===== src/rtl/fifo_wr_ctrl.sv =====
// Write-domain half of the async AXI-Stream FIFO: accepts beats, drives the
// memory write port and publishes a registered Gray write pointer.
module fifo_wr_ctrl #(
    parameter int DATA_WIDTH         = 32,
    parameter int ADDR_WIDTH         = 4,
    parameter int ALMOST_FULL_THRESH = 12
) (
    input  logic                  wr_clk,
    input  logic                  wr_rst,
    input  logic [DATA_WIDTH-1:0] s_axis_tdata,
    input  logic                  s_axis_tlast,
    input  logic                  s_axis_tvalid,
    output logic                  s_axis_tready,
    output logic                  mem_wr_en,
    output logic [ADDR_WIDTH-1:0] mem_wr_addr,
    output logic [DATA_WIDTH:0]   mem_wr_data,
    output logic [ADDR_WIDTH:0]   wptr_gray,
    input  logic [ADDR_WIDTH:0]   rptr_gray_sync,
    output logic [ADDR_WIDTH:0]   wr_level,
    output logic                  almost_full
);

    localparam logic [ADDR_WIDTH:0] AF_TH     = ALMOST_FULL_THRESH[ADDR_WIDTH:0];
    // Full when the write pointer is exactly one lap ahead: in Gray that is
    // the two MSBs inverted relative to the read pointer.
    localparam logic [ADDR_WIDTH:0] FULL_MASK = {2'b11, {(ADDR_WIDTH-1){1'b0}}};

    logic                accept;
    logic [ADDR_WIDTH:0] wbin;
    logic [ADDR_WIDTH:0] wbin_next;
    logic [ADDR_WIDTH:0] wgray_next;
    logic [ADDR_WIDTH:0] rbin_sync;
    logic [ADDR_WIDTH:0] level_next;
    logic                full_next;

    for (genvar i = 0; i <= ADDR_WIDTH; i++) begin : g_gray2bin
        assign rbin_sync[i] = ^rptr_gray_sync[ADDR_WIDTH:i];
    end

    always_comb begin
        accept     = s_axis_tvalid && s_axis_tready;
        wbin_next  = wbin + {{ADDR_WIDTH{1'b0}}, accept};
        wgray_next = wbin_next ^ (wbin_next >> 1);
        level_next = wbin_next - rbin_sync;
        full_next  = (wgray_next == (rptr_gray_sync ^ FULL_MASK));
    end

    assign mem_wr_en   = accept;
    assign mem_wr_addr = wbin[ADDR_WIDTH-1:0];
    assign mem_wr_data = {s_axis_tlast, s_axis_tdata};

    always_ff @(posedge wr_clk or posedge wr_rst) begin
        if (wr_rst) begin
            wbin          <= '0;
            wptr_gray     <= '0;
            wr_level      <= '0;
            almost_full   <= 1'b0;
            s_axis_tready <= 1'b0;
        end else begin
            wbin          <= wbin_next;
            wptr_gray     <= wgray_next;
            wr_level      <= level_next;
            almost_full   <= (level_next >= AF_TH);
            s_axis_tready <= !full_next;
        end
    end

endmodule

===== config.mk =====
export PLATFORM = asap7
export DESIGN_NAME = fifo_wr_ctrl
export DESIGN_NICKNAME = d
export VERILOG_FILES = /design/src/rtl/fifo_wr_ctrl.sv
export SDC_FILE = /design/constraint.sdc
export NUM_CORES = 1
export LEC_CHECK = 0
export BUFFER_PORTS_ARGS = -buffer_cell BUFx2_ASAP7_75t_R
export CORE_UTILIZATION = 38
export CORNER = TC
export DETAILED_ROUTE_END_ITERATION = 10
export GPL_ROUTABILITY_DRIVEN = 0
export PLACE_DENSITY_LB_ADDON = 0.15
export SYNTH_ARGS = -nofsm -noshare
export SYNTH_HDL_FRONTEND = slang
export SYNTH_SLANG_ARGS = --single-unit

===== constraint.sdc =====
# times in ps, capacitances in fF
create_clock -name wr_clk -period 355 [get_ports wr_clk]
set_input_delay 35.5 -clock wr_clk [delete_from_list [all_inputs] [get_ports wr_clk]]
set_output_delay 35.5 -clock wr_clk [all_outputs]
set_load 3 [all_outputs]

== Word level (Yosys, flattened, before mapping) ==
Cells that the tools add are included.

* $add $sub $neg: 2
* Order comparisons: 1
* Equality and inequality tests: 1
* Bitwise gates (word level): 2
* Reductions and logical operators: 6

{| class="wikitable"
|+ Operator list
! kind !! number
|-
| $add A5 B1 Y5 || 1
|-
| $eq A5 B5 Y1 || 1
|-
| $ge A5 B4 Y1 const B || 1
|-
| $reduce_xor A5 Y1 || 1
|-
| $sub A5 B5 Y5 || 1
|-
| $xor A5 B4 Y5 || 1
|-
| $reduce_xor A4 Y1 || 1
|-
| $reduce_xor A3 Y1 || 1
|-
| $not A2 Y2 || 1
|-
| $reduce_xor A2 Y1 || 1
|-
| $logic_and A1 B1 Y1 || 1
|-
| $logic_not A1 Y1 || 1
|}

* Bits in registers: 17
* Output and inout port bits: 50
* Word-level logic and storage cells: 17

== Logic depth before layout (Yosys ltp) ==
Gate-level depths: netlist (run 1).

* Depth in word-level cells: 5
* Gate-level depth with buffers: 11
* Mapped depth without buffers: 11

== Least setup slack after synthesis (run 1) ==
No wires, ideal clock.

* Path kind: reg2reg
* Start point: register s_axis_tready
* End point: register almost_full
* Arrival time: 357.1 ps
* Data required time: 336.0 ps
* Setup slack: -21.1 ps
* Stages on the path, launching flop included: 12
* Path buffers: 0
* Period minus slack after synthesis: 376.1 ps
* Cells stage by stage: DFFASRHQNx1 -> INVx1 -> AND2x2 -> XNOR2x2 -> INVx1 -> NAND2x1 -> FAx1 -> INVx1 -> AO21x1 -> MAJx2 -> NAND3x1 -> AO22x2

* Longest elaborated chain between the ends: 4

{| class="wikitable"
|+ RTL lines
! item !! line !! RTL
|-
| from (decl) || 13 || <nowiki>output logic s_axis_tready,</nowiki>
|-
| from (signal assigned) || 64 || <nowiki>s_axis_tready <= !full_next;</nowiki>
|-
| $logic_and A1 B1 Y1 || 41 || <nowiki>accept = s_axis_tvalid && s_axis_tready;</nowiki>
|-
| via mem_wr_en || 14 || <nowiki>output logic mem_wr_en,</nowiki>
|-
| $add A5 B1 Y5 || 42 || <nowiki>wbin_next = wbin + {{ADDR_WIDTH{1'b0}}, accept};</nowiki>
|-
| via wbin_next[0] || 30 || <nowiki>logic [ADDR_WIDTH:0] wbin_next;</nowiki>
|-
| $sub A5 B5 Y5 || 44 || <nowiki>level_next = wbin_next - rbin_sync;</nowiki>
|-
| $ge A5 B4 Y1 || 63 || <nowiki>almost_full <= (level_next >= AF_TH);</nowiki>
|-
| to (signal assigned) || 63 ||
|-
| to (decl) || 20 || <nowiki>output logic almost_full</nowiki>
|}

The timed path passes the listed nets, and every way through them passes these cells.

== Worst setup path in the final report (run 1) ==
* Start point: register s_axis_tready
* End point: register almost_full

* Longest elaborated chain between the ends: 4

{| class="wikitable"
|+ RTL lines
! item !! line
|-
| $logic_and A1 B1 Y1 || 41
|-
| $add A5 B1 Y5 || 42
|-
| via wbin_next[0] || 30
|-
| $sub A5 B5 Y5 || 44
|-
| $ge A5 B4 Y1 || 63
|}

The timed path passes the listed nets, and every way through them passes these cells.

==> results of run 1 <==
[cell usage in the layout (no fill, tap or decap), types with 2 or more instances in the layout]
master / count
BUFx2_ASAP7_75t_R: 27
NOR2x1_ASAP7_75t_R: 2
AND2x2_ASAP7_75t_R: 5
FAx1_ASAP7_75t_R: 2
AO21x1_ASAP7_75t_R: 5
DFFASRHQNx1_ASAP7_75t_R: 16
INVx2_ASAP7_75t_R: 4
XNOR2x2_ASAP7_75t_R: 13
XNOR2x1_ASAP7_75t_R: 4
BUFx3_ASAP7_75t_R: 10
TIEHIx1_ASAP7_75t_R: 16
INVx1_ASAP7_75t_R: 20
[per-layer routing]
| layer | up-vias | global-route usage [%] |
|---|---|---|
| M7 | - | 0 |
| M3 | 54 | 8.558 |
| M4 | 68 | 3.276 |
| M1 | 352 | - |
| M6 | 0 | 0.6591 |
| M5 | 12 | 3.375 |
| M2 | 495 | 7.942 |
[state kept, by name, summed over array words and instances, names as in the netlist]
name / count
wptr_gray: 4
wbin: 5
s_axis_tready: 1
wr_level: 5
almost_full: 1
[Yosys cell counts]
cell type                 n  area, um2
AO22x2_ASAP7_75t_R        1     0.1458
OR4x1_ASAP7_75t_R         1     0.1021
NAND2x1_ASAP7_75t_R       1    0.08748
AO31x2_ASAP7_75t_R        1     0.2333
OA21x2_ASAP7_75t_R        1     0.1021
AOI22x1_ASAP7_75t_R       1     0.1458
INVx1_ASAP7_75t_R        22     0.9623
AND4x1_ASAP7_75t_R        1     0.1021
BUFx2_ASAP7_75t_R        33      2.406
AOI21x1_ASAP7_75t_R       1     0.1166
FAx1_ASAP7_75t_R          2     0.4082
AO21x1_ASAP7_75t_R        5     0.4374
OA31x2_ASAP7_75t_R        1     0.2187
XNOR2x2_ASAP7_75t_R      13      2.085
DFFASRHQNx1_ASAP7_75t_R  16      6.065
OAI21x1_ASAP7_75t_R       1     0.1166
NOR2x1_ASAP7_75t_R        2     0.1750
XNOR2x1_ASAP7_75t_R       4     0.6998
XOR2x2_ASAP7_75t_R        1     0.1604
INVx2_ASAP7_75t_R         2     0.1166
AO221x1_ASAP7_75t_R       1     0.1458
AND2x2_ASAP7_75t_R        6     0.5249
AND5x1_ASAP7_75t_R        1     0.1166
TIEHIx1_ASAP7_75t_R       1    0.04374
MAJx2_ASAP7_75t_R         1     0.1312
OR5x1_ASAP7_75t_R         1     0.1166
NAND3x1_ASAP7_75t_R       1     0.1604
[final timing paths]
path,endpoint,cells after the start
max,almost_full,11
min,wr_level[1],2
max reg2reg,almost_full,11
min reg2reg,wbin[4],1
max in group asynchronous,wbin[4],2
min in group wr_clk,wbin[1],3
[power by group through the flow]
stage	clock network [mW]	registers, mW	logic (mW)
2_1_floorplan	0	0.117	0.217
3_3_place_gp	0	0.118	0.259
3_5_place_dp	0	0.118	0.260
4_1_cts	0.0363	0.116	0.260
5_1_grt	0.0377	0.118	0.270
6_report	0.0353	0.116	0.258
[kinds of logic (layout without fill, tap and decap cells)]
logic type / Yosys count / count (layout)
flip-flops: 16 / 16
AO/OA/AOI/OAI: 13 / 13
XOR/XNOR: 18 / 18
adder cells (fa/ha/maj): 3 / 3
other: 1 / 16
buffers and inverters: 57 / 62
AND/OR/NAND/NOR: 14 / 14
[final cells by class]
type	instances	area, um2
fillers	217	21.36
multi-input cells	48	6.648
flip-flops and latches	16	6.065
repair buffers	34	2.624
well taps	46	1.341
inverters	24	1.108
tie cells	16	0.6998
clock buffers	4	0.3937
==> results.md, run 1 <==
* Run status: finished clean
* Worst slack at placement at -28.81 ps
* Distinct cell type count of the synthesized netlist at 27
* Pre-antenna DRT Iters at 2
* Placed instance area at around 18 um2
* Post-detailed-placement half-perimeter wirelength at between 200 and 250 um
* Share of the cycle needed by the critical path after routing at between 90 and 100%
* Synthesized area divided by synthesized cell count at around 0.13 um2
* # IOs at 91
* Synthesized instance count at approximately 120
* Main combinational cell family by area after synthesis: buffers and inverters
* Final ANT Viol Nets at 0
* WP data arrival at between 300 and 400 ps
* Via density per instance at between 5 and 6
* Min Clock Period, post-route at around 340 ps
* Chip width at 8.514 um
* Static Leak at approximately 12 nW
* Switch Pwr at ~160 uW
* Wire length per cell after detailed routing at roughly 1.4 um
* Cell-internal power at ~240 uW
* Highest clock rate at about 3000 MHz
* Fin worst setup slack at 17.17 ps
* Total wirelength of the detailed-routed design at between 200 and 300 um
* Synthesized-area fraction occupied by ao, oa, aoi and oai cells at 10.31%
* Routed length on M2 at approximately 80 um
* # Max-Cap Violations at 0
* H-tree Lvls at 1
* Number of nets in the final layout at 186
* Reg-to-reg slack, setup at 17 ps
* Number of buffers added on ports at 24
* CTS tree: built
* Sort of element at the end of the critical path: register
* Cell with the biggest individual delay on the critical path: DFFASRHQNx1_ASAP7_75t_R
* Worst max-slew margin expressed relative to the limit at a little under three fifths
* Mapped Area at around 16 um2
* Starting density of the core at roughly two fifths
* CTS Buffer Depth at 2
* Area of the placeable core at ~40 um2
* Portion of the post-synthesis area used by sequential elements at roughly 38%
* Reg power frac at 28.4%
* Slew at the pin with the worst max-slew slack at between 100 and 150 ps
* Worst hold-check slack at about 20 ps
* Total setup buffers inserted after CTS at 0
* Classification of the worst-slack hold path: primary input to async pin
* WP data required at around 390 ps
* DIE HEIGHT at about 8.5 um
* GRT Resource Usage Total at 4.714%
* Top Family by Delay on Critical Path: flip-flops
* First-pass GRT wire length at between 400 and 500 um
* Worst-path maximum fanout at 3
* Synthesized-area fraction occupied by adder cells at under 10%
* Largest net degree at the start of global routing at 17
* Crit path buf inv count at 3
* Highest Signal Layer: M6
* Post-synthesis register bit count at 16
* Diodes inserted at 0
* PnR Total Power at 409.1 uW
* Post-layout instance area at approximately 19 um2
* Total number of vias at a little under 1000
* Sw Ratio at 40.19%
* Max-slew violation count at 0
* WS Path Type: register to register
* Simple-gate portion of the synthesized area at between 8 and 9%
* Biggest cell delay along the critical path at about 70 ps
* Clock root buffer master: BUFx2_ASAP7_75t_R
* Layout Utilization at about 47%
* Via count of the first global-routing pass at approximately 960
* Area share of xor/xnor cells in the synthesized design at between 15 and 20%
* Resized Gates After CTS at 0
* Critical path launch point type: register
* Number of DRC violations after detailed-routing iteration 0 at 16
* Total M3 wirelength after detailed routing at 108 um
* Std-Cell Rows at 23
* Combinational share of power at between 60% and 70%
* Launch point of the worst path: s_axis_tready
* Synthesis Warnings at 1
* Startpoint of the most critical register-to-register path: s_axis_tready
* Growth of design area from synthesis to finish at 17.09%
* Share of layout cells above drive strength 1 at around 48%
* Count of final setup violators at 0
* Clock edge transition at the registers on the reported setup and hold paths at slightly below 30 ps
* Num CTS Buffers at 3
* RSZ-0062 raised after global routing: false
* Non-filler instance count after layout at ~190
* DIE AREA at around 72 um2
* Pwr per Cell Area at roughly 22000 mW/mm2
* TritonCTS sink count at 16
* Setup skew after layout at 3.079 ps
* DRC violation count after routing at 0
* Placed insts at 184
* M4 Wirelength at ~42 um
* Clock share of power at 8.6%
* Cell chain of the critical path: INVx2 -> AND2x4 -> XNOR2x2 -> INVx2 -> NAND2x2 -> FAx1 -> INVx1 -> AO21x1 -> MAJx2 -> NAND3x1 -> AO22x2
* Remaining Overflow, GRT at 0
* Critical Path Most Common Cell: INVx2_ASAP7_75t_R
* Setup Total Neg Slack at 0 ps
* Hold buffer count at cts at 0
* Latest clock arrival within the worst-skew pair at ~44 ps
* Maximum vdd drop at between 5 and 6 mV
* Number of failing hold endpoints at the final stage at 0
Power figures use the tool's default switching activity.
==> run 2: changes to the inputs <==
Settings changed: CORE_MARGIN from default to 3, RECOVER_POWER from default to 100.
==> run 2 against run 1 <==
Global-route usage shrank 2.1 points; clock power barely moved; critical endpoint unchanged; setup slack improved by 4.7 ps.
==> results.md, run 2 (same netlist as run 1, synthesis figures left out) <==
* Area used by sequential logic in the layout at 6.065 um2 (unchanged)
* Worst max-slew margin expressed relative to the limit at 57.15% (+0.32 points)
* Highest clock rate at 3001 MHz (+1.4%)
* Terminus of the critical flop-to-flop path: almost_full
* # IOs at 91 (unchanged)
* Min Clock Period, post-route at 333.2 ps (-4.651 ps)
* Classification of the worst-slack hold path: primary input to async pin
* Number of nets in the final layout at 185 (-0.54%)
* Static Leak at 11.50 nW (-2.2%)
* TritonCTS sink count at 16 (unchanged)
* H-tree Lvls at 1 (unchanged)
* Number of failing hold endpoints at the final stage at 0 (unchanged)
* Num CTS Buffers at 3 (unchanged)
* Area of the placeable core at 40.24 um2 (unchanged)
* First-pass GRT wire length at 504 um (+24%)
* WS Path Type: register to register
* Count of final setup violators at 0 (unchanged)
* Number of DRC violations after detailed-routing iteration 0 at 49 (+33)
* Latest clock arrival within the worst-skew pair at 44 ps (about the same)
* WP data required at 386 ps (about the same)
* Run status: finished clean
* DRC violation count after routing at 0 (unchanged)
* Diodes inserted at 0 (unchanged)
* WP data arrival at 365 ps (-5 ps)
* Chip width at 12.51 um (+47%)
* Sort of element at the end of the critical path: register
* Number of buffers added on ports at 24 (unchanged)
* Slew at the pin with the worst max-slew slack at 137.1 ps (-1.039 ps)
* Starting density of the core at 40.07% (unchanged)
* RSZ-0062 raised after global routing: false
* Growth of design area from synthesis to finish at 16.28%
* Largest net degree at the start of global routing at 17 (unchanged)
* Reg-to-reg slack, setup at 22 ps (+5 ps)
* CTS tree: built
* CTS Buffer Depth at 2 (unchanged)
* Total wirelength of the detailed-routed design at 336 um (+29%)
* Post-detailed-placement half-perimeter wirelength at 295 um (+34%)
* Non-filler instance count after layout at 187 (-0.53%)
* Cell chain of the critical path: INVx2 -> AND2x4 -> XNOR2x2 -> INVx2 -> NAND2x2 -> FAx1 -> INVx1 -> AO21x1 -> MAJx2 -> NAND3x1 -> AO22x2
* Hold buffer count at cts at 0 (unchanged)
* Setup skew after layout at 3.573 ps (+0.4942 ps)
* Total number of vias at 931 (-5.1%)
* Pre-antenna DRT Iters at 2 (unchanged)
* Top Family by Delay on Critical Path: flip-flops
* Wire length per cell after detailed routing at 1.797 um (+29%)
* Crit path buf inv count at 3 (unchanged)
* Pwr per Cell Area at 21790 mW/mm2 (+0.56%)
* Cell with the biggest individual delay on the critical path: DFFASRHQNx1_ASAP7_75t_R
* Via count of the first global-routing pass at 931 (-2.9%)
* Startpoint of the most critical register-to-register path: s_axis_tready
* Leading cell type in the layout, fill and taps excluded: BUFx2_ASAP7_75t_R
* Placed insts at 183 (-0.54%)
* Count of fill cells added during filler insertion at 221 (+1.8%)
* GRT Resource Usage Total at 2.659% (-2.1 points)
* Biggest cell delay along the critical path at 69 ps (about the same)
* Layout Utilization at 46.59% (-0.33 points)
* Via density per instance at 4.979 (-4.6%)
* Most frequent cells in the layout: 29 x BUFx2_ASAP7_75t_R, 21 x INVx1_ASAP7_75t_R, 16 x DFFASRHQNx1_ASAP7_75t_R, 16 x TIEHIx1_ASAP7_75t_R, 13 x XNOR2x2_ASAP7_75t_R
* Reg2Reg Depth at 11 (unchanged)
* Maximum vdd drop at 5.007 mV (-4.3%)
* Std-Cell Rows at 23 (unchanged)
* # Max-Cap Violations at 0 (unchanged)
* Max-slew violation count at 0 (unchanged)
* Share of layout cells above drive strength 1 at 46.81% (-1.1 points)
* Largest registers: wbin x5, wr_level x5, wptr_gray x4
* PnR Total Power at 408.5 uW (-0.14%)
* Critical path launch point type: register
* DIE HEIGHT at 12.51 um (+47%)
* DIE AREA at 156.6 um2 (+120%)
* Critical Path Most Common Cell: INVx2_ASAP7_75t_R
* Clock root buffer master: BUFx2_ASAP7_75t_R
* Remaining Overflow, GRT at 0 (unchanged)
* Worst-path maximum fanout at 3 (unchanged)
* Share of the cycle needed by the critical path after routing at 93.85% (-1.3 points)
* Final ANT Viol Nets at 0 (unchanged)
* Clock edge transition at the registers on the reported setup and hold paths at 30 ps (about the same)
* Area of the multi-input gates at 6.648 um2 (unchanged)
## run 2: cell count changes in the layout (fill, tap and decap cells not counted), sizes merged
| cell | previous run | this run |
|---|---|---|
| BUF | 38 | 37 |
## run 2: worst max path at each step
stage                 startpoint           to  slack, ps  depth (start not counted)
4_1_cts            s_axis_tready  almost_full          6                         11
3_3_place_gp   rptr_gray_sync[3]  almost_full        -24                         11
6_report           s_axis_tready  almost_full         22                         11
3_5_place_dp   rptr_gray_sync[3]  almost_full        -26                         11
2_1_floorplan  rptr_gray_sync[3]  almost_full        -15                         10
5_1_grt            s_axis_tready  almost_full          8                         11
## run 2: worst reg2reg max path: cells and delay by family, from the launching register on
| family | cells | stage delay [ps] |
|---|---|---|
| AOI/OAI and AO/OA | 2 | 52 |
| xor gates and xnor gates | 1 | 38 |
| adders and majority gates | 2 | 65 |
| buffers and inverters | 3 | 49 |
| DFF | 1 | 69 |
| and+or+nand+nor | 3 | 48 |
## run 2: area by class of cell
cell class,count,share of cell area (%)
Tie cell,16,3.732
Timing Repair Buffer,33,13.37
Multi-Input combinational cell,48,35.46
Clock buffer,4,2.100
Inverter,24,5.832
Sequential cell,16,32.35
Tap cell,46,7.154
## run 2: repair_timing
| item | in CTS | in global routing |
|---|---|---|
| setup buffers | 0 | 0 |
| endpoints found under the setup margin | 0 | 2 |
| resized for setup | 0 | 1 |
## run 2: per-stage QoR
step	setup slack [ps]	area (um2)	hold WS, ps	setup TNS (ps)
2_1_floorplan	-15.41	16.91	46.83	-20.29
3_3_place_gp	-24.30	18.39	71.06	-47.85
3_5_place_dp	-25.90	18.39	71.06	-51.23
4_1_cts	5.713	18.78	19.94	0
5_1_grt	8.450	18.75	20.52	0
6_report	21.82	18.75	18.60	0
## run 2: where the power goes
part	total, mW	internal (mW)	switching, mW
combinational	0.258	0.127	0.131
sequential	0.116	0.0989	0.0168
clock	0.0353	0.0181	0.0172
total	0.408	0.244	0.165
## run 2: routing by layer
layer / track usage (%) / wire length (um) / up-vias
M1: - / - / 349
M2: 4.190 / 99 / 466
M3: 3.639 / 113 / 41
M4: 2.977 / 67 / 65
M5: 2.713 / 55 / 10
M6: 0.2353 / 1 / 0
M7: 0 / 0 / -
==> run 3: changes to the inputs <==
Settings changed: RECOVER_POWER 100 to default.
==> run 3 against run 2 <==
Sequential share of layout area shrank 0.075 points; setup slack lost 1.2 ps; register-to-register slack is essentially flat; sequential cell count is the same; routed wire length is the same; core utilization grew 0.11 points; largest power group unchanged.
==> results.md, run 3 (same netlist as run 1, synthesis figures left out) <==
* WP data required at 386 ps (about the same)
* Terminus of the critical flop-to-flop path: almost_full
* Critical path launch point type: register
* Share of layout cells above drive strength 1 at 47.52% (+0.71 points)
* Hold buffer count at cts at 0 (unchanged)
* Max-slew violation count at 0 (unchanged)
* WS Path Type: register to register
* Largest net degree at the start of global routing at 17 (unchanged)
* Classification of the worst-slack hold path: primary input to async pin
* Worst hold-check slack at 18.60 ps (-0.002100 ps)
* Remaining Overflow, GRT at 0 (unchanged)
* GRT Resource Usage Total at 2.659% (unchanged)
* H-tree Lvls at 1 (unchanged)
* Worst max-slew margin expressed relative to the limit at 57.16% (about the same)
* Min Clock Period, post-route at 334.4 ps (+1.196 ps)
* Leading cell type in the layout, fill and taps excluded: BUFx2_ASAP7_75t_R
* GR Layer Usage M2 at 4.190% (unchanged)
* Maximum vdd drop at 5.037 mV (+0.59%)
* Number of failing hold endpoints at the final stage at 0 (unchanged)
* Count of fill cells added during filler insertion at 218 (-1.4%)
* TritonCTS sink count at 16 (unchanged)
* Pre-antenna DRT Iters at 2 (unchanged)
* Starting density of the core at 40.07% (unchanged)
* Routed length on M2 at 99 um (unchanged)
* Setup skew after layout at 3.573 ps (+0.00003000 ps)
* Reg-to-reg slack, setup at 21 ps (about the same)
* Setup Total Neg Slack at 0 ps (unchanged)
* Startpoint of the most critical register-to-register path: s_axis_tready
* Number of nets in the final layout at 185 (unchanged)
* Static Leak at 11.65 nW (+1.3%)
* Largest registers: wbin x5, wr_level x5, wptr_gray x4
* Fin worst setup slack at 20.63 ps (-1.196 ps)
* Clock edge transition at the registers on the reported setup and hold paths at 30 ps (about the same)
* Resized Gates After CTS at 0 (unchanged)
* Share of the cycle needed by the critical path after routing at 94.19% (+0.34 points)
* Sort of element at the end of the critical path: register
* Reg2Reg Depth at 11 (unchanged)
* Total M3 wirelength after detailed routing at 113 um (unchanged)
* Placed insts at 183 (unchanged)
* DRC violation count after routing at 0 (unchanged)
* Slew at the pin with the worst max-slew slack at 137.1 ps (-0.01187 ps)
* Total number of vias at 930 (-0.11%)
* Area used by sequential logic in the layout at 6.065 um2 (unchanged)
* RSZ-0062 raised after global routing: false
* DIE HEIGHT at 12.51 um (unchanged)
* # IOs at 91 (unchanged)
* Growth of design area from synthesis to finish at 16.55%
* Area of the multi-input gates at 6.648 um2 (unchanged)
* M3 usage at 3.639% (unchanged)
* Chip width at 12.51 um (unchanged)
* Worst setup path endpoint: almost_full
* Run status: finished clean
* Pwr per Cell Area at 21800 mW/mm2 (about the same)
* CTS tree: built
* Launch point of the worst path: s_axis_tready
* Clock root buffer master: BUFx2_ASAP7_75t_R
* M4 global-route usage at 2.977% (unchanged)
* WP data arrival at 366 ps (about the same)
* Number of buffers added on ports at 24 (unchanged)
* Most utilized layer in the global route result: M2
* Count of final setup violators at 0 (unchanged)
* Area of the placeable core at 40.24 um2 (unchanged)
* Std-Cell Rows at 23 (unchanged)
* Total setup buffers inserted after CTS at 0 (unchanged)
* Latest clock arrival within the worst-skew pair at 44 ps (about the same)
* Most frequent cells in the layout: 27 x BUFx2_ASAP7_75t_R, 20 x INVx1_ASAP7_75t_R, 16 x DFFASRHQNx1_ASAP7_75t_R, 16 x TIEHIx1_ASAP7_75t_R, 13 x XNOR2x2_ASAP7_75t_R
* Wire length per cell after detailed routing at 1.797 um (unchanged)
* M4 Wirelength at 67 um (unchanged)
* Via density per instance at 4.973 (-0.11%)
* First-pass GRT wire length at 504 um (unchanged)
* Worst slack at placement at -25.90 ps (unchanged)
* Diodes inserted at 0 (unchanged)
* DIE AREA at 156.6 um2 (unchanged)
* # Max-Cap Violations at 0 (unchanged)
* CTS Buffer Depth at 2 (unchanged)
* Non-filler instance count after layout at 187 (unchanged)
* Number of DRC violations after detailed-routing iteration 0 at 52 (+6.1%)
* Post-detailed-placement half-perimeter wirelength at 295 um (unchanged)
* Total wirelength of the detailed-routed design at 336 um (unchanged)
* Via count of the first global-routing pass at 931 (unchanged)
* Final ANT Viol Nets at 0 (unchanged)
* Num CTS Buffers at 3 (unchanged)
* Highest clock rate at 2991 MHz (-0.36%)
* Worst-path maximum fanout at 3 (unchanged)
run 3: worst min-delay path by stage:
| stage | end | slack (ps) | depth (start not counted) |
|---|---|---|---|
| 3_5_place_dp | mem_wr_data[0] | 71 | 0 |
| 5_1_grt | wr_level[2] | 21 | 2 |
| 4_1_cts | wr_level[2] | 20 | 2 |
| 3_3_place_gp | mem_wr_data[0] | 71 | 0 |
| 2_1_floorplan | almost_full | 47 | 1 |
| 6_report | wr_level[1] | 19 | 2 |
run 3: critical path, stage by stage (launching register included):
cell and delay (ps):
DFFASRHQNx1_ASAP7_75t_R 69, INVx2_ASAP7_75t_R 14, AND2x4_ASAP7_75t_R 22, XNOR2x2_ASAP7_75t_R 38
INVx2_ASAP7_75t_R 15, NAND2x2_ASAP7_75t_R 11, FAx1_ASAP7_75t_R 32, INVx1_ASAP7_75t_R 20
AO21x1_ASAP7_75t_R 27, MAJx2_ASAP7_75t_R 33, NAND3x1_ASAP7_75t_R 15, AO22x2_ASAP7_75t_R 24
run 3: layer usage:
layer | vias to the layer above | part of all wire [%]
M1 | 349 | -
M2 | 465 | 29
M3 | 41 | 34
M4 | 65 | 20
M5 | 10 | 16
M6 | 0 | 0.30
M7 | - | 0
run 3: layout make-up:
| class | instances | area share, % |
|---|---|---|
| tap | 46 | 7.137 |
| inverter | 24 | 5.896 |
| multi-input combinational | 48 | 35.38 |
| timing repair buffer | 33 | 13.50 |
| tie | 16 | 3.724 |
| clock buffer | 4 | 2.095 |
| sequential | 16 | 32.27 |
run 3: where the power goes:
part	internal (mW)	total, mW	switching (mW)
clock	0.0181	0.0353	0.0172
combinational	0.127	0.258	0.131
sequential	0.0989	0.116	0.0172
run 3: stage by stage:
stage | utilization, % | power, mW | instance area (um2)
floorplan | - | 0.3337 | 16.91
global placement | 45.69 | 0.3808 | 18.39
detailed placement | 45.69 | 0.3821 | 18.39
CTS | 46.67 | 0.4170 | 18.78
global route | 46.70 | 0.4316 | 18.79
finish | 46.70 | 0.4098 | 18.79
